[src/rtl/ste_peak_meter.sv]
// Peak-hold level meter: windowed peak detection, scaling to a level code,
// then hold/linear-decay shaping with a registered level and update strobe.
module ste_peak_meter #(
  parameter int DATA_W     = 12,
  parameter int OUT_W      = 4,
  parameter int WIN_LEN    = 1024,
  parameter int HOLD_WIN   = 4,
  parameter int DECAY_STEP = 1
) (
  input  logic              clk,
  input  logic              rst,
  input  logic [DATA_W-1:0] sample_i,
  input  logic              sample_valid_i,
  input  logic              clr_i,
  output logic [OUT_W-1:0]  level_o,
  output logic              level_update_o
);

  localparam int CNT_W  = (WIN_LEN > 1) ? $clog2(WIN_LEN) : 1;
  localparam int HOLD_W = (HOLD_WIN > 0) ? $clog2(HOLD_WIN + 1) : 1;

  localparam logic [CNT_W-1:0]  LAST_CNT  = CNT_W'(WIN_LEN - 1);
  localparam logic [HOLD_W-1:0] HOLD_INIT = HOLD_W'(HOLD_WIN);
  localparam logic [OUT_W:0]    STEP      = (OUT_W + 1)'(DECAY_STEP);

  typedef enum logic {
    ST_HOLD  = 1'b0,
    ST_DECAY = 1'b1
  } state_t;

  logic [DATA_W-1:0] win_max_r;
  logic [CNT_W-1:0]  smp_cnt_r;
  logic [OUT_W-1:0]  disp_r;
  logic [HOLD_W-1:0] hold_cnt_r;
  state_t            state_r;
  logic [OUT_W-1:0]  level_r;
  logic              update_r;

  logic              accept_s;
  logic              close_s;
  logic [DATA_W-1:0] peak_s;
  logic [OUT_W-1:0]  lvl_s;
  logic [OUT_W:0]    dec_s;
  logic [OUT_W-1:0]  floor_s;
  logic [OUT_W-1:0]  next_disp_s;
  logic [HOLD_W-1:0] next_hold_s;
  state_t            next_state_s;

  assign accept_s = sample_valid_i & ~clr_i;
  assign close_s  = accept_s & (smp_cnt_r == LAST_CNT);

  // Peak of the window including the current sample, and the hold/decay decision at close.
  always_comb begin
    peak_s       = (sample_i > win_max_r) ? sample_i : win_max_r;
    lvl_s        = peak_s[DATA_W-1 -: OUT_W];
    // Borrow out of the extra top bit means the decay went below zero.
    dec_s        = {1'b0, disp_r} - STEP;
    next_disp_s  = disp_r;
    next_hold_s  = hold_cnt_r;
    next_state_s = state_r;
    if (dec_s[OUT_W]) begin
      floor_s = '0;
    end else begin
      floor_s = dec_s[OUT_W-1:0];
    end
    if (lvl_s >= disp_r) begin
      next_disp_s  = lvl_s;
      next_hold_s  = HOLD_INIT;
      next_state_s = ST_HOLD;
    end else if ((state_r == ST_HOLD) && (hold_cnt_r != '0)) begin
      next_hold_s  = hold_cnt_r - HOLD_W'(1);
      next_state_s = ST_HOLD;
    end else begin
      next_state_s = ST_DECAY;
      next_disp_s  = (lvl_s > floor_s) ? lvl_s : floor_s;
    end
  end

  // Window accumulation, meter state and registered outputs.
  always_ff @(posedge clk or posedge rst) begin
    if (rst) begin
      win_max_r  <= '0;
      smp_cnt_r  <= '0;
      disp_r     <= '0;
      hold_cnt_r <= '0;
      state_r    <= ST_HOLD;
      level_r    <= '0;
      update_r   <= 1'b0;
    end else if (clr_i) begin
      win_max_r  <= '0;
      smp_cnt_r  <= '0;
      disp_r     <= '0;
      hold_cnt_r <= '0;
      state_r    <= ST_HOLD;
      level_r    <= '0;
      update_r   <= 1'b0;
    end else begin
      update_r <= 1'b0;
      if (close_s) begin
        win_max_r  <= '0;
        smp_cnt_r  <= '0;
        disp_r     <= next_disp_s;
        hold_cnt_r <= next_hold_s;
        state_r    <= next_state_s;
        level_r    <= next_disp_s;
        update_r   <= 1'b1;
      end else if (accept_s) begin
        win_max_r <= peak_s;
        smp_cnt_r <= smp_cnt_r + CNT_W'(1);
      end else begin
        win_max_r <= win_max_r;
        smp_cnt_r <= smp_cnt_r;
      end
    end
  end

  assign level_o        = level_r;
  assign level_update_o = update_r;

endmodule

[config.mk]
export PLATFORM = asap7
export DESIGN_NAME = ste_peak_meter
export DESIGN_NICKNAME = d
export VERILOG_FILES = /design/src/rtl/ste_peak_meter.sv
export SDC_FILE = /design/constraint.sdc
export NUM_CORES = 1
export LEC_CHECK = 0
export ABC_AREA = 0
export ABC_CLOCK_PERIOD_IN_PS = 730
export BUFFER_PORTS_ARGS = -buffer_cell BUFx4_ASAP7_75t_R
export CAP_MARGIN = 20
export CORE_AREA = 1 1 9.7 9.9
export CORNER = BC
export DETAILED_ROUTE_END_ITERATION = 12
export DIE_AREA = 0 0 10.7 10.9
export SLEW_MARGIN = 20
export SYNTH_ARGS = -nofsm -noshare
export SYNTH_HDL_FRONTEND = slang
export SYNTH_SLANG_ARGS = --single-unit
[constraint.sdc]
# times in ps, capacitances in fF
create_clock -name clk -period 730 [get_ports clk]
set_input_delay 36.5 -clock clk [delete_from_list [all_inputs] [get_ports clk]]
set_output_delay 36.5 -clock clk [all_outputs]
set_load 5 [all_outputs]
[asap7_excerpts/config.mk]
# Excerpt of asap7/config.mk
# The design's config.mk overrides what is set with ?=.
export DONT_USE_CELLS          = *x1p*_ASAP7* *xp*_ASAP7*
export DONT_USE_CELLS          += SDF* ICG*
export PLACE_DENSITY ?= 0.60
export MIN_ROUTING_LAYER       ?= M2
export MIN_CLK_ROUTING_LAYER   ?= M4
export MAX_ROUTING_LAYER       ?= M7
[asap7_excerpts/tech.lef]
# Excerpt of asap7/lef/asap7_tech_1x_201209.lef
LAYER M2
  TYPE ROUTING ;
  DIRECTION HORIZONTAL ;
  WIDTH 0.018 ;
  PITCH 0.045 0.036 ;
END M2
LAYER M3
  TYPE ROUTING ;
  DIRECTION VERTICAL ;
  PITCH 0.036 ;
  WIDTH 0.018 ;
END M3
LAYER M4
  TYPE ROUTING ;
  DIRECTION HORIZONTAL ;
  PITCH 0.048 ;
  WIDTH 0.024 ;
END M4
LAYER M5
  TYPE ROUTING ;
  DIRECTION VERTICAL ;
  PITCH 0.048 ;
  WIDTH 0.024 ;
END M5
LAYER M6
  TYPE ROUTING ;
  DIRECTION HORIZONTAL ;
  PITCH 0.064 ;
  WIDTH 0.032 ;
END M6
LAYER M7
  TYPE ROUTING ;
  DIRECTION VERTICAL ;
  PITCH 0.064 ;
  WIDTH 0.032 ;
  TYPE ROUTING ;
  DIRECTION VERTICAL ;
END M7
# Excerpt of asap7/lef/asap7sc7p5t_28_R_1x_220121a.lef
SITE asap7sc7p5t
  CLASS CORE ;
  SIZE 0.054 BY 0.270 ;
END asap7sc7p5t
[asap7_excerpts/setRC.tcl]
# Excerpt of asap7/setRC.tcl
# Resistance in kohm and capacitance in fF, per um of wire. Final timing uses extracted values instead.
set_layer_rc -layer M2 -resistance 4.62311E-02 -capacitance 1.84542E-01
set_layer_rc -layer M3 -resistance 3.63251E-02 -capacitance 1.53955E-01
set_layer_rc -layer M4 -resistance 2.03083E-02 -capacitance 1.89434E-01
set_layer_rc -layer M5 -resistance 1.93005E-02 -capacitance 1.71593E-01
set_layer_rc -layer M6 -resistance 1.18619E-02 -capacitance 1.76146E-01
set_layer_rc -layer M7 -resistance 1.25311E-02 -capacitance 1.47030E-01
set_wire_rc -signal -resistance 3.23151E-02 -capacitance 1.73323E-01
set_wire_rc -clock -resistance 5.13971E-02 -capacitance 1.44549E-01
[asap7_excerpts/cells.lib]
/* An excerpt, not the whole library; the values are those that the flow read. It holds, for a
   selection of cell families, the type with the most instances after synthesis (run 1). Some cells
   of the worst setup path after layout (run 1) are included. Some of that path's arcs have their
   delay table, with only the index points near the path's slews and loads. Of an arc's conditions,
   only those that set its delay on the path are kept. Further tables are examples, with their first
   few index points only. All files have the units and conditions of the first. Other cells,
   attributes and tables are omitted. */
/* asap7/lib/NLDM/asap7sc7p5t_AO_RVT_FF_nldm_211120.lib.gz */
library (asap7sc7p5t_AO_RVT_FF_nldm_211120) {
  delay_model : table_lookup;
  capacitive_load_unit (1,ff);
  leakage_power_unit : "1pW";
  time_unit : "1ps";
  voltage_unit : "1V";
  nom_temperature : 0;
  nom_voltage : 0.77;
  operating_conditions (PVT_0P77V_0C) {
    process : 1;
    temperature : 0;
    voltage : 0.77;
  }
  lu_table_template (delay_template_7x7_x1) {
    variable_1 : input_net_transition;
    variable_2 : total_output_net_capacitance;
  }
  cell (AO21x1_ASAP7_75t_R) {
    area : 0.08748;
    leakage_power () {
      value : 82.0151;
    }
    pin (Y) {
      direction : output;
      function : "(A1 * A2) + (B)";
    }
    pin (A1) {
      direction : input;
      capacitance : 0.620008;
      rise_capacitance : 0.620008;
      fall_capacitance : 0.611597;
    }
    pin (A2) {
      direction : input;
      capacitance : 0.634173;
      rise_capacitance : 0.634173;
      fall_capacitance : 0.634001;
    }
    pin (B) {
      direction : input;
      capacitance : 0.634463;
      rise_capacitance : 0.626818;
      fall_capacitance : 0.634463;
    }
  }
  cell (AOI21x1_ASAP7_75t_R) {
    area : 0.11664;
    pin (Y) {
      direction : output;
      function : "(!A1 * !B) + (!A2 * !B)";
      timing () {
        related_pin : "A2";
        timing_sense : negative_unate;
        timing_type : combinational;
        cell_rise (delay_template_7x7_x1) {
          index_1 ("10, 20, 40");
          index_2 ("0.72, 1.44");
          values ( \
            "8.77546, 10.6628", \
            "10.5845, 12.7651", \
            "13.1869, 15.8286" \
          );
        }
      }
    }
    pin (A1) {
      direction : input;
      capacitance : 1.23979;
      rise_capacitance : 1.22328;
      fall_capacitance : 1.23979;
    }
    pin (A2) {
      direction : input;
      capacitance : 1.08977;
      rise_capacitance : 1.08884;
      fall_capacitance : 1.08977;
    }
    pin (B) {
      direction : input;
      capacitance : 1.24162;
      rise_capacitance : 1.24162;
      fall_capacitance : 1.23913;
    }
  }
}
/* asap7/lib/NLDM/asap7sc7p5t_INVBUF_RVT_FF_nldm_220122.lib.gz */
library (asap7sc7p5t_INVBUF_RVT_FF_nldm_211120) {
  cell (INVx1_ASAP7_75t_R) {
    area : 0.04374;
    leakage_power () {
      value : 32.6162;
    }
    pin (Y) {
      direction : output;
      function : "!A";
    }
    pin (A) {
      direction : input;
      capacitance : 0.683716;
      rise_capacitance : 0.683678;
      fall_capacitance : 0.683716;
    }
  }
}
/* asap7/lib/NLDM/asap7sc7p5t_SIMPLE_RVT_FF_nldm_211120.lib.gz */
library (asap7sc7p5t_SIMPLE_RVT_FF_nldm_250407) {
  lu_table_template (delay_template_7x7) {
    variable_1 : input_net_transition;
    variable_2 : total_output_net_capacitance;
  }
  cell (AND3x1_ASAP7_75t_R) {
    area : 0.08748;
    cell_leakage_power : 64.4823;
    leakage_power () {
      value : 64.4823;
    }
    pin (Y) {
      direction : output;
      function : "(A * B * C)";
    }
    pin (A) {
      direction : input;
      capacitance : 0.653322;
      rise_capacitance : 0.652422;
      fall_capacitance : 0.653322;
    }
    pin (B) {
      direction : input;
      capacitance : 0.612447;
      rise_capacitance : 0.612447;
      fall_capacitance : 0.601276;
    }
    pin (C) {
      direction : input;
      capacitance : 0.645417;
      rise_capacitance : 0.645417;
      fall_capacitance : 0.633478;
    }
  }
  cell (AND4x1_ASAP7_75t_R) {
    area : 0.10206;
    pin (Y) {
      direction : output;
      function : "(A * B * C * D)";
      timing () {
        related_pin : "B";
        timing_sense : positive_unate;
        timing_type : combinational;
        cell_rise (delay_template_7x7) {
          index_1 ("20, 40");
          index_2 ("1.44, 2.88");
          values ( \
            "26.0965, 30.9288", \
            "29.2817, 34.2178" \
          );
        }
      }
    }
    pin (A) {
      direction : input;
      capacitance : 0.65759;
      rise_capacitance : 0.656388;
      fall_capacitance : 0.65759;
    }
    pin (B) {
      direction : input;
      capacitance : 0.613859;
      rise_capacitance : 0.613859;
      fall_capacitance : 0.603316;
    }
    pin (C) {
      direction : input;
      capacitance : 0.612111;
      rise_capacitance : 0.612111;
      fall_capacitance : 0.600632;
    }
    pin (D) {
      direction : input;
      capacitance : 0.630056;
      rise_capacitance : 0.630056;
      fall_capacitance : 0.617848;
    }
  }
  cell (MAJx2_ASAP7_75t_R) {
    area : 0.13122;
    pin (Y) {
      direction : output;
      function : "(A * B) + (A * C) + (B * C)";
      timing () {
        related_pin : "B";
        timing_sense : positive_unate;
        timing_type : combinational;
        when : "(!A * C)";
        cell_rise (delay_template_7x7) {
          index_1 ("10, 20, 40");
          index_2 ("1.44, 2.88, 5.76");
          values ( \
            "19.7697, 22.3557, 26.7873", \
            "22.6044, 25.1726, 29.6004", \
            "26.9284, 29.5589, 34.0505" \
          );
        }
      }
    }
    pin (A) {
      direction : input;
      capacitance : 0.660089;
      rise_capacitance : 0.660089;
      fall_capacitance : 0.659783;
    }
    pin (B) {
      direction : input;
      capacitance : 1.2507;
      rise_capacitance : 1.23965;
      fall_capacitance : 1.2507;
    }
    pin (C) {
      direction : input;
      capacitance : 1.07706;
      rise_capacitance : 1.07451;
      fall_capacitance : 1.07706;
    }
  }
  cell (NAND2x1_ASAP7_75t_R) {
    area : 0.08748;
    pin (Y) {
      direction : output;
      function : "(!A) + (!B)";
      timing () {
        related_pin : "A";
        timing_sense : negative_unate;
        timing_type : combinational;
        cell_fall (delay_template_7x7) {
          index_1 ("10, 20");
          index_2 ("5.76, 11.52, 23.04");
          values ( \
            "17.006, 28.6087, 51.7564", \
            "19.0134, 30.6546, 53.8143" \
          );
        }
      }
    }
    pin (A) {
      direction : input;
      capacitance : 1.07898;
      rise_capacitance : 1.07898;
      fall_capacitance : 1.04531;
    }
    pin (B) {
      direction : input;
      capacitance : 1.08055;
      rise_capacitance : 1.07894;
      fall_capacitance : 1.08055;
    }
  }
  cell (XOR2x1_ASAP7_75t_R) {
    area : 0.17496;
    pin (Y) {
      direction : output;
      function : "(A * !B) + (!A * B)";
      timing () {
        related_pin : "A";
        timing_sense : positive_unate;
        timing_type : combinational;
        when : "!B";
        cell_rise (delay_template_7x7) {
          index_1 ("40, 80");
          index_2 ("1.44, 2.88");
          values ( \
            "22.0426, 25.8974", \
            "26.1834, 30.0183" \
          );
        }
      }
    }
    pin (A) {
      direction : input;
      capacitance : 1.70045;
      rise_capacitance : 1.70045;
      fall_capacitance : 1.6877;
    }
    pin (B) {
      direction : input;
      capacitance : 1.69692;
      rise_capacitance : 1.69692;
      fall_capacitance : 1.63552;
    }
  }
}
/* asap7/lib/NLDM/asap7sc7p5t_SEQ_RVT_FF_nldm_220123.lib */
library (asap7sc7p5t_SEQ_RVT_FF_nldm_220123) {
  lu_table_template (delay_template_7x7) {
    variable_1 : input_net_transition;
    variable_2 : total_output_net_capacitance;
  }
  power_lut_template (passive_power_template_7x1) {
    variable_1 : input_transition_time;
  }
  cell (DFFASRHQNx1_ASAP7_75t_R) {
    area : 0.37908;
    leakage_power () {
      value : 190.671;
    }
    pin (QN) {
      direction : output;
      function : "IQN";
      timing () {
        related_pin : "CLK";
        timing_sense : non_unate;
        timing_type : rising_edge;
        cell_rise (delay_template_7x7) {
          index_1 ("20, 40, 80");
          index_2 ("2.88, 5.76, 11.52");
          values ( \
            "50.5411, 60.2201, 76.7139", \
            "54.4694, 64.1477, 80.6348", \
            "59.6159, 69.2883, 85.7843" \
          );
        }
      }
    }
    pin (CLK) {
      direction : input;
      capacitance : 0.503152;
      rise_capacitance : 0.503152;
      fall_capacitance : 0.502958;
      internal_power () {
        when : "(!D * !RESETN * !SETN * !QN)";
        rise_power (passive_power_template_7x1) {
          index_1 ("5, 10");
          values ( \
            "0.3345, 0.32966" \
          );
        }
      }
    }
    pin (D) {
      direction : input;
      capacitance : 0.623429;
      rise_capacitance : 0.623429;
      fall_capacitance : 0.620511;
    }
    pin (RESETN) {
      direction : input;
      capacitance : 0.802909;
      rise_capacitance : 0.802909;
      fall_capacitance : 0.800303;
    }
    pin (SETN) {
      direction : input;
      capacitance : 1.16446;
      rise_capacitance : 1.16211;
      fall_capacitance : 1.16446;
    }
    ff (IQN,IQNN) {
      clear : "!SETN";
      clocked_on : "CLK";
      next_state : "!D";
      preset : "!RESETN";
    }
  }
}
Cells and area after synthesis (run 1), for the excerpt's cell types.
Instances and area: DFFASRHQNx1 (count 31, area of all instances 11.751 um^2); INVx1 (count 26, area of all instances 1.137 um^2); AND3x1 (count 17, area of all instances 1.487 um^2); AO21x1 (count 10, area of all instances 0.875 um^2); NAND2x1 (count 7, area of all instances 0.612 um^2); MAJx2 (count 6, area of all instances 0.787 um^2); AND4x1 (count 6, area of all instances 0.612 um^2); XOR2x1 (count 4, area of all instances 0.700 um^2); AOI21x1 (count 3, area of all instances 0.350 um^2); types not in the excerpt (27) (count 93, area of all instances 10.804 um^2); total (count 203, area of all instances 29.116 um^2).

Slew, load and delay along the final worst setup path (run 1). Extracted parasitics: loads include the wires, and delays are computed at the effective capacitance, not at the whole load.

Path kind: register to register. Launch clock arrival: 36.1 ps.

Arcs: DFFASRHQNx1 (arc CLK->QN, edges rise->rise, input wire delay 0.0 ps, input slew 21.1 ps, load capacitance 5.55 fF, arc delay 59.3 ps, output arrival 95.5 ps); XOR2x1 (arc A->Y, edges rise->rise, input wire delay 0.8 ps, input slew 43.8 ps, load capacitance 1.52 fF, arc delay 22.6 ps, output arrival 118.9 ps); AND4x1 (arc B->Y, edges rise->rise, input wire delay 0.2 ps, input slew 20.1 ps, load capacitance 2.14 fF, arc delay 28.4 ps, output arrival 147.5 ps); AND4x1 (arc A->Y, edges rise->rise, input wire delay 0.1 ps, input slew 19.1 ps, load capacitance 1.16 fF, arc delay 24.2 ps, output arrival 171.8 ps); AO211x2 (arc A2->Y, edges rise->rise, input wire delay 0.1 ps, input slew 13.0 ps, load capacitance 4.23 fF, arc delay 26.5 ps, output arrival 198.4 ps); NAND2x1 (arc A->Y, edges rise->fall, input wire delay 0.2 ps, input slew 18.1 ps, load capacitance 6.69 fF, arc delay 20.2 ps, output arrival 218.8 ps); AOI21x1 (arc A2->Y, edges fall->rise, input wire delay 0.7 ps, input slew 35.0 ps, load capacitance 1.38 fF, arc delay 14.8 ps, output arrival 234.3 ps); MAJx2 (arc B->Y, edges rise->rise, input wire delay 0.1 ps, input slew 17.5 ps, load capacitance 1.96 fF, arc delay 22.8 ps, output arrival 257.2 ps); AO21x2 (arc A1->Y, edges rise->rise, input wire delay 0.2 ps, input slew 10.8 ps, load capacitance 6.33 fF, arc delay 23.3 ps, output arrival 280.6 ps); AND5x1 (arc D->Y, edges rise->rise, input wire delay 0.5 ps, input slew 23.7 ps, load capacitance 0.92 fF, arc delay 32.0 ps, output arrival 313.1 ps); AO211x2 (arc B->Y, edges rise->rise, input wire delay 0.0 ps, input slew 14.3 ps, load capacitance 0.66 fF, arc delay 18.7 ps, output arrival 331.9 ps).

Arrival time: 331.9 ps. Required time: 756.3 ps. Path slack: 424.4 ps.

==> impl_metrics.toml, run 1 <==
[outcome]
status = "completed"

[route]
wire_per_inst_um = 1.60
via_per_inst = 6.44
antenna_left = 0
dr.pass1.iters = 4
first_iter_violations = 39
via_count = 2060
routed_wl_um = 512
route.detailed.drc = 0

[clocking]
clk_pin_slew_ps = 22
cts_setup_buffers = 0
clk_path_buf_depth = 2
cts_sinks = 31
post_cts_resized = 0
hold_buffers = 0
clock-root-buffer = "BUFx2"
insertion_delay_ps = 37
cts_tree = "done"
numCtsBuffers = 5
ctsHtreeMaxLevel = 2

[cells_and_area]
drive_gt1_share_pct = 32.0
finalInstanceArea_um2 = 34.5
nets = 273
nFillCells = 418
diodes = 0
finalNonFillerCells = 320
utilization_pct = 46.3
syn_to_final_growth_pct = 18.6

[placement]
place_area_um2 = 34.1
pre_cts_ws_ps = 427
gp_congestion = 0.573
dp.cells = 314
dp_hpwl_um = 382
numPortBuffers = 20

[synthesis]
synth_area_per_cell_um2 = 0.143
synth_xor_area_share_pct = 7.36
synth_compound_area_share_pct = 21.4
yosysWarnings = 1
synth-simple-area-share_pct = 23.1
synthCells = 203
synth_comb_area_leader = "simple AND/OR/NAND/NOR gates"
ys_seq_elements = 31
synth.distinct_cells = 36
synthAdderAreaFrac_pct = 2.70
yosys-top-cells-area = "DFFASRHQNx1, AND3x1, XOR2x2"
yosys.area.top_type = "DFFASRHQNx1"
synth_seq_area_share_pct = 40.4
netlist.area_leader.share_pct = 40.4
mappedNetlistArea_um2 = 29.1

[setup_path]
cp_data_required_time_ps = 756
worstRegToRegCells = 10
r2r_start = "win_max_r[11]"
crit_fanout = 8
r2r_setup_slack_ps = 424
cp-start-kind = "register"
criticalPathCategory = "reg2reg"
arrival_ps = 332
r2r_end = "level_o[1]"
end_kind = "register"

[die]
rows = 32
die_area_um2 = 117
io_pins = 21
chipWidth_um = 10.7
dieHeight_um = 10.9
initial_core_util_pct = 39.0
coreArea_um2 = 74.6

[min_path]
holdPathStages = 2
min_to = "win_max_r[5]"
hold_path.startpoint = "sample_i[5]"
holdCritPathClass = "in2reg"

[sta]
finalHoldViolCount = 0
slew_viol_final = 0
hold-worst-slack_ps = 16.4
setup-tns-final_ps = 0
fmax_mhz = 3270
worstMarginPinSlew_ps = 194
rsz0062_at_grt = "false"
slew_headroom_pct = 39.2
period_minus_slack_ps = 306
fin_skew_ps = 3.80
period_share_pct = 41.9
setup_slack_ps = 424
setup_viol = 0

[grt]
grt_overflow = 0
grt_pass1_vias = 1908
track_usage_pct = 5.67
grt_pass1_wl_um = 859
grt_start_max_net_pins = 32

[power]
leakage_nw = 17.6
p_per_area_nw_per_um2 = 2960
ir_drop_mv = 0.667
p_total_uw = 102

[job]
maxCapViolCount = 0
-- cells in the final DEF (no fill, tap or decap), drive strengths merged --
master / netlist / routed
OA21: 6 / 6
AO211: 4 / 4
AND3: 18 / 18
MAJ: 6 / 6
AND4: 8 / 8
AO22: 9 / 9
AND5: 2 / 2
DFFASRHQN: 31 / 31
AOI21: 3 / 3
AO32: 5 / 5
AND2: 11 / 11
OR3: 7 / 7
XNOR2: 1 / 1
NAND2: 8 / 8
AO21: 13 / 13
NOR2: 6 / 6
TIEHI: 1 / 31
OAI21: 5 / 5
XOR2: 12 / 12
OR2: 7 / 7
OAI22: 1 / 1
AO221: 2 / 2
INV: 27 / 27
OA211: 3 / 3
BUF: 3 / 26
OR4: 4 / 4
-- Yosys cell counts --
cell type and count:
AND2x2 11, AND3x1 17, AND3x4 1, AND4x1 6, AND4x2 2, AND5x1 2
AO211x2 4, AO21x1 10, AO21x2 3, AO221x1 1, AO221x2 1, AO22x1 9
AO32x1 5, AOI21x1 3, BUFx2 2, BUFx4 1, DFFASRHQNx1 31, INVx1 26
INVx2 1, MAJx2 6, NAND2x1 7, NAND2x2 1, NOR2x1 6, OA211x2 3
OA21x2 6, OAI21x1 5, OAI22x1 1, OR2x2 5, OR2x4 2, OR3x1 6
OR3x2 1, OR4x1 4, TIEHIx1 1, XNOR2x2 1, XOR2x1 4, XOR2x2 8
-- flip-flops by register name, indices dropped and copies added, names as in the netlist --
signal          count
win_max_r          12
smp_cnt_r          10
level_update_o      1
level_o             4
state_r             1
hold_cnt_r          3
-- where the power goes --
group / internal (mW) / total, mW / leakage (nW) / switching [mW]
combinational: 0.0135 / 0.0272 / 14.1 / 0.0137
clock: 0.0110 / 0.0318 / 0.261 / 0.0207
sequential: 0.0405 / 0.0432 / 3.16 / 0.00276
-- how the worst max path moves through the flow --
stage | start | slack [ps] | endpoint
2_1_floorplan | win_max_r[11] | 439 | level_o[1]
5_1_grt | win_max_r[11] | 418 | level_o[1]
3_5_place_dp | win_max_r[11] | 427 | level_o[1]
4_1_cts | win_max_r[11] | 426 | level_o[1]
6_report | win_max_r[11] | 424 | level_o[1]
3_3_place_gp | win_max_r[11] | 431 | level_o[1]
-- metal layers --
layer / vias to the layer above / wire length [um] / global-route usage (%)
M4: 20 / 33 / 1.70
M5: 0 / 18 / 1.98
M2: 1160 / 213 / 13.4
M1: 788 / - / -
M3: 92 / 247 / 10.7
M6: 0 / 0 / 0
M7: - / 0 / 0
-- worst max-delay path, cell delays in order, from the launching register on --
cell	delay [ps]
DFFASRHQNx1	59
XOR2x1	23
AND4x1	28
AND4x1	24
AO211x2	27
NAND2x1	20
AOI21x1	15
MAJx2	23
AO21x2	23
AND5x1	32
AO211x2	19
-- kinds of logic after synthesis --
group | count (synthesis)
AOI/OAI and AO/OA | 51
xor gates and xnor gates | 13
adders and majority gates | 6
buffers and inverters | 30
DFF | 31
other | 1
and+or+nand+nor | 71
-- area by class of cell --
cell class | count | area (um^2) | share of cell area, %
Multi-Input combinational cell | 141 | 15.9 | 46.0
Sequential cell | 31 | 11.8 | 34.0
Timing Repair Buffer | 20 | 2.04 | 5.91
Tap cell | 64 | 1.87 | 5.41
Tie cell | 31 | 1.36 | 3.93
Inverter | 27 | 1.20 | 3.46
Clock buffer | 6 | 0.437 | 1.27
No activity file was read; power rests on OpenSTA's default activity.
==> run 2: changes to the inputs <==
==> config.mk (replaced) <==
export PLATFORM = asap7
export DESIGN_NAME = ste_peak_meter
export DESIGN_NICKNAME = d
export VERILOG_FILES = /design/src/rtl/ste_peak_meter.sv
export SDC_FILE = /design/constraint.sdc
export NUM_CORES = 1
export LEC_CHECK = 0
export ABC_AREA = 1
export ABC_CLOCK_PERIOD_IN_PS = 290
export BUFFER_PORTS_ARGS = -buffer_cell BUFx4_ASAP7_75t_R
export CAP_MARGIN = 20
export CORE_AREA = 1 1 11 11.2
export CORNER = BC
export DETAILED_ROUTE_END_ITERATION = 12
export DIE_AREA = 0 0 12 12.2
export SLEW_MARGIN = 20
export SYNTH_ARGS = -nofsm -noshare
export SYNTH_HDL_FRONTEND = slang
export SYNTH_SLANG_ARGS = --single-unit
==> constraint.sdc (replaced) <==
# times in ps, capacitances in fF
create_clock -name clk -period 290 [get_ports clk]
set_input_delay 14.5 -clock clk [delete_from_list [all_inputs] [get_ports clk]]
set_output_delay 14.5 -clock clk [all_outputs]
set_load 5 [all_outputs]
==> run 2 against run 1 <==
  * Combinational power grew to 8.9 times the previous value
  * Clock skew fell by 0.25 ps
  * Synthesized area up 32%
  * Synthesized cell count rose by 54%
  * Design area rose by 36%
  * Core utilization up 1.1 points
  * Global-route usage is 0.33 points higher
  * Die area up 26%
  * Via count is 30% higher
  * Clock power rose to 3.7 times the previous value
  * Total power grew to 4.8 times the previous value
==> impl_metrics.toml, run 2 <==
[clocking]
ctsHtreeMaxLevel = 2
clk_path_buf_depth = 2
clock-root-buffer = "BUFx2"
insertion_delay_ps = 39
cts_tree = "done"
cts_sinks = 31
clk_pin_slew_ps = 23
numCtsBuffers = 5

[synthesis]
synth_most_common_cell = "INVx1"
yosysWarnings = 1
synth.distinct_cells = 28
yosys.area.top_type = "DFFASRHQNx1"
netlist.area_leader.share_pct = 30.5
synth_area_per_cell_um2 = 0.123
synth_seq_area_share_pct = 30.5
mappedNetlistArea_um2 = 38.5
synth_flop_cell = "DFFASRHQNx1"
synthCells = 312
async_flop_share_pct = 100
yosys-top-cells-area = "DFFASRHQNx1, NAND2x1, AOI21x1"
ys_seq_elements = 31
synth_common_cells = "INVx1, NAND2x1, NOR2x1, DFFASRHQNx1, AOI21x1"

[die]
dieHeight_um = 12.2
io_pins = 21
initial_core_util_pct = 38.8
coreArea_um2 = 99.3
chipWidth_um = 12
rows = 37
die_area_um2 = 146

[grt]
grt_use_m4_pct = 1.66
m3_usage_pct = 12.0
grt_pass1_wl_um = 1150
grt_overflow = 0
grt_pass1_vias = 2597
busiest_layer = "M2"
track_usage_pct = 6.00
grtUsagem2_pct = 13.9
grt_start_max_net_pins = 32

[setup_path]
criticalPathCategory = "reg2reg"
crit_top_cell = "OAI21x1"
worst_path_max_delay_cell = "DFFASRHQNx1"
worstRegToRegCells = 15
cp_data_required_time_ps = 325
end_kind = "register"
arrival_ps = 322
slowest_delay_ps = 55
crit_fanout = 5
cp_cell_sequence = "XNOR2x2 -> NOR2x2 -> NAND2x2 -> NOR2x2 -> NAND2x2 -> OAI21x1 -> BUFx6f -> NOR2x1 -> NOR2x1 -> AOI21x1 -> OAI21x1 -> NAND3x1 -> OAI21x1 -> NAND2x1 -> NAND2x1"
cp-start-kind = "register"

[sta]
period_minus_slack_ps = 287
slew_headroom_pct = 37.9
worstMarginPinSlew_ps = 199
rsz0062_at_grt = "true"
setup_viol = 0
fin_skew_ps = 3.56
finalHoldViolCount = 0
fmax_mhz = 3480
period_share_pct = 99.0
slew_viol_final = 0

[power]
p_per_area_nw_per_um2 = 10400
p_total_uw = 491
leakage_nw = 25.3
ir_drop_mv = 2.35

[route]
routed_wl_um = 667
dr.pass1.iters = 2
via_count = 2679
wl_m2_um = 272
wire_per_inst_um = 1.43
via_per_inst = 5.74
first_iter_violations = 63
antenna_left = 0
dr_wl_m4_um = 37
wl_m3_um = 338
route.detailed.drc = 0

[cells_and_area]
diodes = 0
final_cell_mix = "INVx1, NAND2x1, NOR2x1, DFFASRHQNx1, TIEHIx1"
layout_commonest_cell = "INVx1"
largest_reg_flops = 12
nets = 408
syn_to_final_growth_pct = 22.1
finalInstanceArea_um2 = 47.0
drive_gt1_share_pct = 29.8
nFillCells = 561
regMostFlops = "win_max_r"

[placement]
gp_congestion = 0.534
place_area_um2 = 44.7
numPortBuffers = 20
dp_hpwl_um = 527

[outcome]
status = "completed"

[job]
maxCapViolCount = 0

[min_path]
holdPathStages = 3
holdCritPathClass = "in2reg"
==> run 2: cell count changes after synthesis, sizes merged, moves of 9 or more <==
cell,change
AO22,-9
AND3,-10
NAND2,+41
AOI21,+25
OAI21,+16
NOR2,+30
INV,+28
==> run 2: logic make-up (layout without fill, tap and decap cells) <==
kind of cell	Yosys count	after routing	share of synthesized area (%)
AO/OA/AOI/OAI	79	79	23.0
AND/OR/NAND/NOR	117	117	29.8
XOR/XNOR	19	19	7.92
flip-flops	31	31	30.5
buffers and inverters	65	116	8.60
other	1	31	0.114
==> run 2: timing repair <==
action | CTS | global route
resized for setup | 0 | 2
setup buffers | 1 | 6
hold buffers | 10 | 0
endpoints found under the setup margin | 4 | 8
pin swaps | 4 | 8
gates cloned | 0 | 0
hold endpoints to repair | 10 | 0
==> run 2: worst paths after layout <==
kind                                       to  slack [ps]          start
min in group asynchronous        win_max_r[4]          29            rst
worst max register to register     level_o[3]           3  win_max_r[11]
max in group asynchronous       hold_cnt_r[0]         232            rst
worst min-delay path             win_max_r[4]           6    sample_i[4]
worst min register to register   smp_cnt_r[3]          39   smp_cnt_r[3]
worst max-delay path               level_o[3]           3  win_max_r[11]
==> run 2: layout make-up <==
class,count,area [um^2],area share (%)
multi-input cells,215,23.6,50.2
flip-flops and latches,31,11.8,25.0
repair buffers,53,4.90,10.4
inverters,55,2.42,5.15
well taps,74,2.16,4.59
tie cells,31,1.36,2.88
clock buffers,7,0.714,1.52
clock inverters,1,0.0875,0.186
==> run 2: stage by stage <==
stage	std cells	setup slack (ps)	utilization (%)	hold slack, ps	TNS, ps
6_report	467	2.91	47.4	6.42	0
5_1_grt	467	-10.1	47.4	3.52	-42.6
4_1_cts	461	1.58	46.7	5.14	0
3_5_place_dp	442	0.363	45.1	38.4	0
3_3_place_gp	442	2.15	45.1	38.2	0
2_1_floorplan	342	-6.59	-	18.9	-25.0
==> run 2: per-layer routing <==
metal | vias to the layer above | share of wire (%)
M1 | 1125 | -
M2 | 1438 | 41
M3 | 95 | 51
M4 | 21 | 5.5
M5 | 0 | 2.8
M6 | 0 | 0
M7 | - | 0
==> run 2: power by group <==
part,leakage (nW),total (mW),internal [mW],switching [mW]
sequential,3.23,0.132,0.116,0.0164
clock,0.587,0.117,0.0563,0.0606
combinational,21.4,0.241,0.104,0.137
==> run 2: critical path, delay by kind of cell, from the launching register on <==
family | cells | cell delay (ps)
AND/OR/NAND/NOR | 9 | 118
XOR/XNOR | 1 | 29
buffers and inverters | 1 | 19
flip-flops | 1 | 55
AO/OA/AOI/OAI | 4 | 59
==> run 3: changes to the inputs <==
--- a/config.mk
+++ b/config.mk
@@ -5,14 +5,14 @@
 export SDC_FILE = /design/constraint.sdc
 export NUM_CORES = 1
 export LEC_CHECK = 0
-export ABC_AREA = 1
+export ABC_AREA = 0
 export ABC_CLOCK_PERIOD_IN_PS = 290
 export BUFFER_PORTS_ARGS = -buffer_cell BUFx4_ASAP7_75t_R
 export CAP_MARGIN = 20
-export CORE_AREA = 1 1 11 11.2
+export CORE_AREA = 1 1 9.7 9.9
 export CORNER = BC
 export DETAILED_ROUTE_END_ITERATION = 12
-export DIE_AREA = 0 0 12 12.2
+export DIE_AREA = 0 0 10.7 10.9
 export SLEW_MARGIN = 20
 export SYNTH_ARGS = -nofsm -noshare
 export SYNTH_HDL_FRONTEND = slang
==> run 3 against run 2 <==
  * Combinational power is 68% lower
  * Global-route usage is 0.094 points lower
  * Core utilization is 1.1 points higher
  * Maximum frequency is 0.44% lower
  * Total power is 40% lower
  * Clock skew is 0.16 ps higher
  * Clock power is 6% lower
  * Routed wire length is 22% lower
  * Hold slack worse by 0.81 ps
  * Critical endpoint is now hold_cnt_r[2]
  * Highest routed layer unchanged
==> impl_metrics.toml, run 3 (synthesis gave the netlist of run 1 again) <==
[outcome]
status = "completed"

[sta]
hold-worst-slack_ps = 5.60
finalHoldViolCount = 0
period_minus_slack_ps = 288
period_share_pct = 99.4
worstMarginPinSlew_ps = 192
fin_skew_ps = 3.72
slew_viol_final = 0
setup_viol = 0
slew_headroom_pct = 40.2
setup-tns-final_ps = 0
fmax_mhz = 3470
rsz0062_at_grt = "true"

[route]
wl_m3_um = 265
dr_wl_m4_um = 27
routed_wl_um = 523
via_count = 2169
dr.pass1.iters = 4
wire_per_inst_um = 1.55
via_per_inst = 6.42
route.detailed.drc = 0
wl_m2_um = 214
first_iter_violations = 61
antenna_left = 0

[power]
switchingPower_uw = 97.5
ir_drop_mv = 2.04
p_sw_share_pct = 33.2
leakage_nw = 18.9
combPwrFrac_pct = 25.9
clkPwrFrac_pct = 37.3
power_frac_seq_pct = 36.8
p_int_uw = 196
p_total_uw = 294
p_per_area_nw_per_um2 = 8130

[placement]
numPortBuffers = 20
place_area_um2 = 34.6
gp_congestion = 0.555
dp_hpwl_um = 383
dp.cells = 319

[clocking]
clk_pin_slew_ps = 23
numCtsBuffers = 5
ctsHtreeMaxLevel = 2
insertion_delay_ps = 38
cts_sinks = 31
clock-root-buffer = "BUFx2"
cts_tree = "done"
clk_path_buf_depth = 2

[setup_path]
r2r_start = "win_max_r[7]"
arrival_ps = 313
cp-start-kind = "register"
r2r_setup_slack_ps = 2
criticalPathCategory = "reg2reg"
end_kind = "register"
crit_start = "win_max_r[7]"
cp_data_required_time_ps = 314
crit_fanout = 7

[min_path]
holdCritPathClass = "in2reg"
hold_path.startpoint = "sample_i[5]"

[die]
io_pins = 21
dieHeight_um = 10.9
chipWidth_um = 10.7
coreArea_um2 = 74.6
die_area_um2 = 117
initial_core_util_pct = 39.0
rows = 32

[cells_and_area]
largest_reg_flops = 12
final_cell_mix = "DFFASRHQNx1, TIEHIx1, INVx1, BUFx4"
finalNonFillerCells = 338
nets = 289
drive_gt1_share_pct = 36.9
nFillCells = 406
finalInstanceArea_um2 = 36.1
syn_to_final_growth_pct = 24.1
diodes = 0
regMostFlops = "win_max_r"

[grt]
grt_overflow = 0
grt_pass1_vias = 2025
track_usage_pct = 5.90
grt_start_max_net_pins = 32
grt_pass1_wl_um = 902

[job]
maxCapViolCount = 0
## run 3: cell types whose count changed in the layout (fill, tap and decap cells not counted), sizes merged, moves of 9 or more
cell,before,now
NOR2,36,6
INV,56,27
AOI21,28,3
AO22,0,9
NAND2,49,8
OAI21,21,5
BUF,60,44
AND3,8,18
## run 3: path summary, 6_finish.rpt
check / depth (start not counted) / end
worst max-delay path: 11 / hold_cnt_r[2]
worst min-delay path: 3 / win_max_r[5]
worst max register to register: 11 / hold_cnt_r[2]
worst min register to register: 1 / state_r
max in group asynchronous: 2 / level_o[3]
min in group asynchronous: 2 / win_max_r[6]
## run 3: repair_timing
| action | 4_1_cts | 5_1_grt |
|---|---|---|
| setup buffers | 0 | 1 |
| hold buffers | 10 | 0 |
| setup endpoints to repair | 0 | 3 |
| resized for setup | 0 | 0 |
| endpoints found under the hold margin | 10 | 0 |
## run 3: routing by layer
layer / vias to the layer above / global-route usage, % / share of wire, %
M1: 822 / - / -
M2: 1238 / 13.9 / 41
M3: 89 / 11.3 / 51
M4: 20 / 1.77 / 5.2
M5: 0 / 1.98 / 2.9
M6: 0 / 0 / 0
M7: - / 0 / 0
## run 3: power by group through the flow
stage	combinational, mW	sequential, mW	clock [mW]
6_report	0.0762	0.108	0.110
5_1_grt	0.0799	0.108	0.117
4_1_cts	0.0763	0.108	0.112
3_5_place_dp	0.0729	0.111	0
3_3_place_gp	0.0730	0.111	0
2_1_floorplan	0.0540	0.111	0
## run 3: cell type report
type / count / area, um^2 / area share (%)
multi-input combinational: 141 / 15.9 / 44.1
timing repair buffer: 36 / 3.30 / 9.12
clock buffer: 8 / 0.744 / 2.06
tap: 64 / 1.87 / 5.16
tie: 31 / 1.36 / 3.75
sequential: 31 / 11.8 / 32.5
inverter: 27 / 1.20 / 3.31
## run 3: per-stage QoR
stage,utilization (%),setup WS [ps]
floorplan,-,4.97
global placement,46.3,6.30
detailed placement,46.3,5.08
CTS,48.3,0.426
global route,48.4,-4.23
finish,48.4,1.63
## run 3: critical path: stages (launching register included)
cell         delay, ps
DFFASRHQNx1         51
XOR2x2              30
AND3x1              20
AND4x1              24
AO211x2             29
AND3x4              23
AOI21x1              7
MAJx2               23
AO21x2              24
BUFx3               17
OAI22x1              8
AND2x2              17
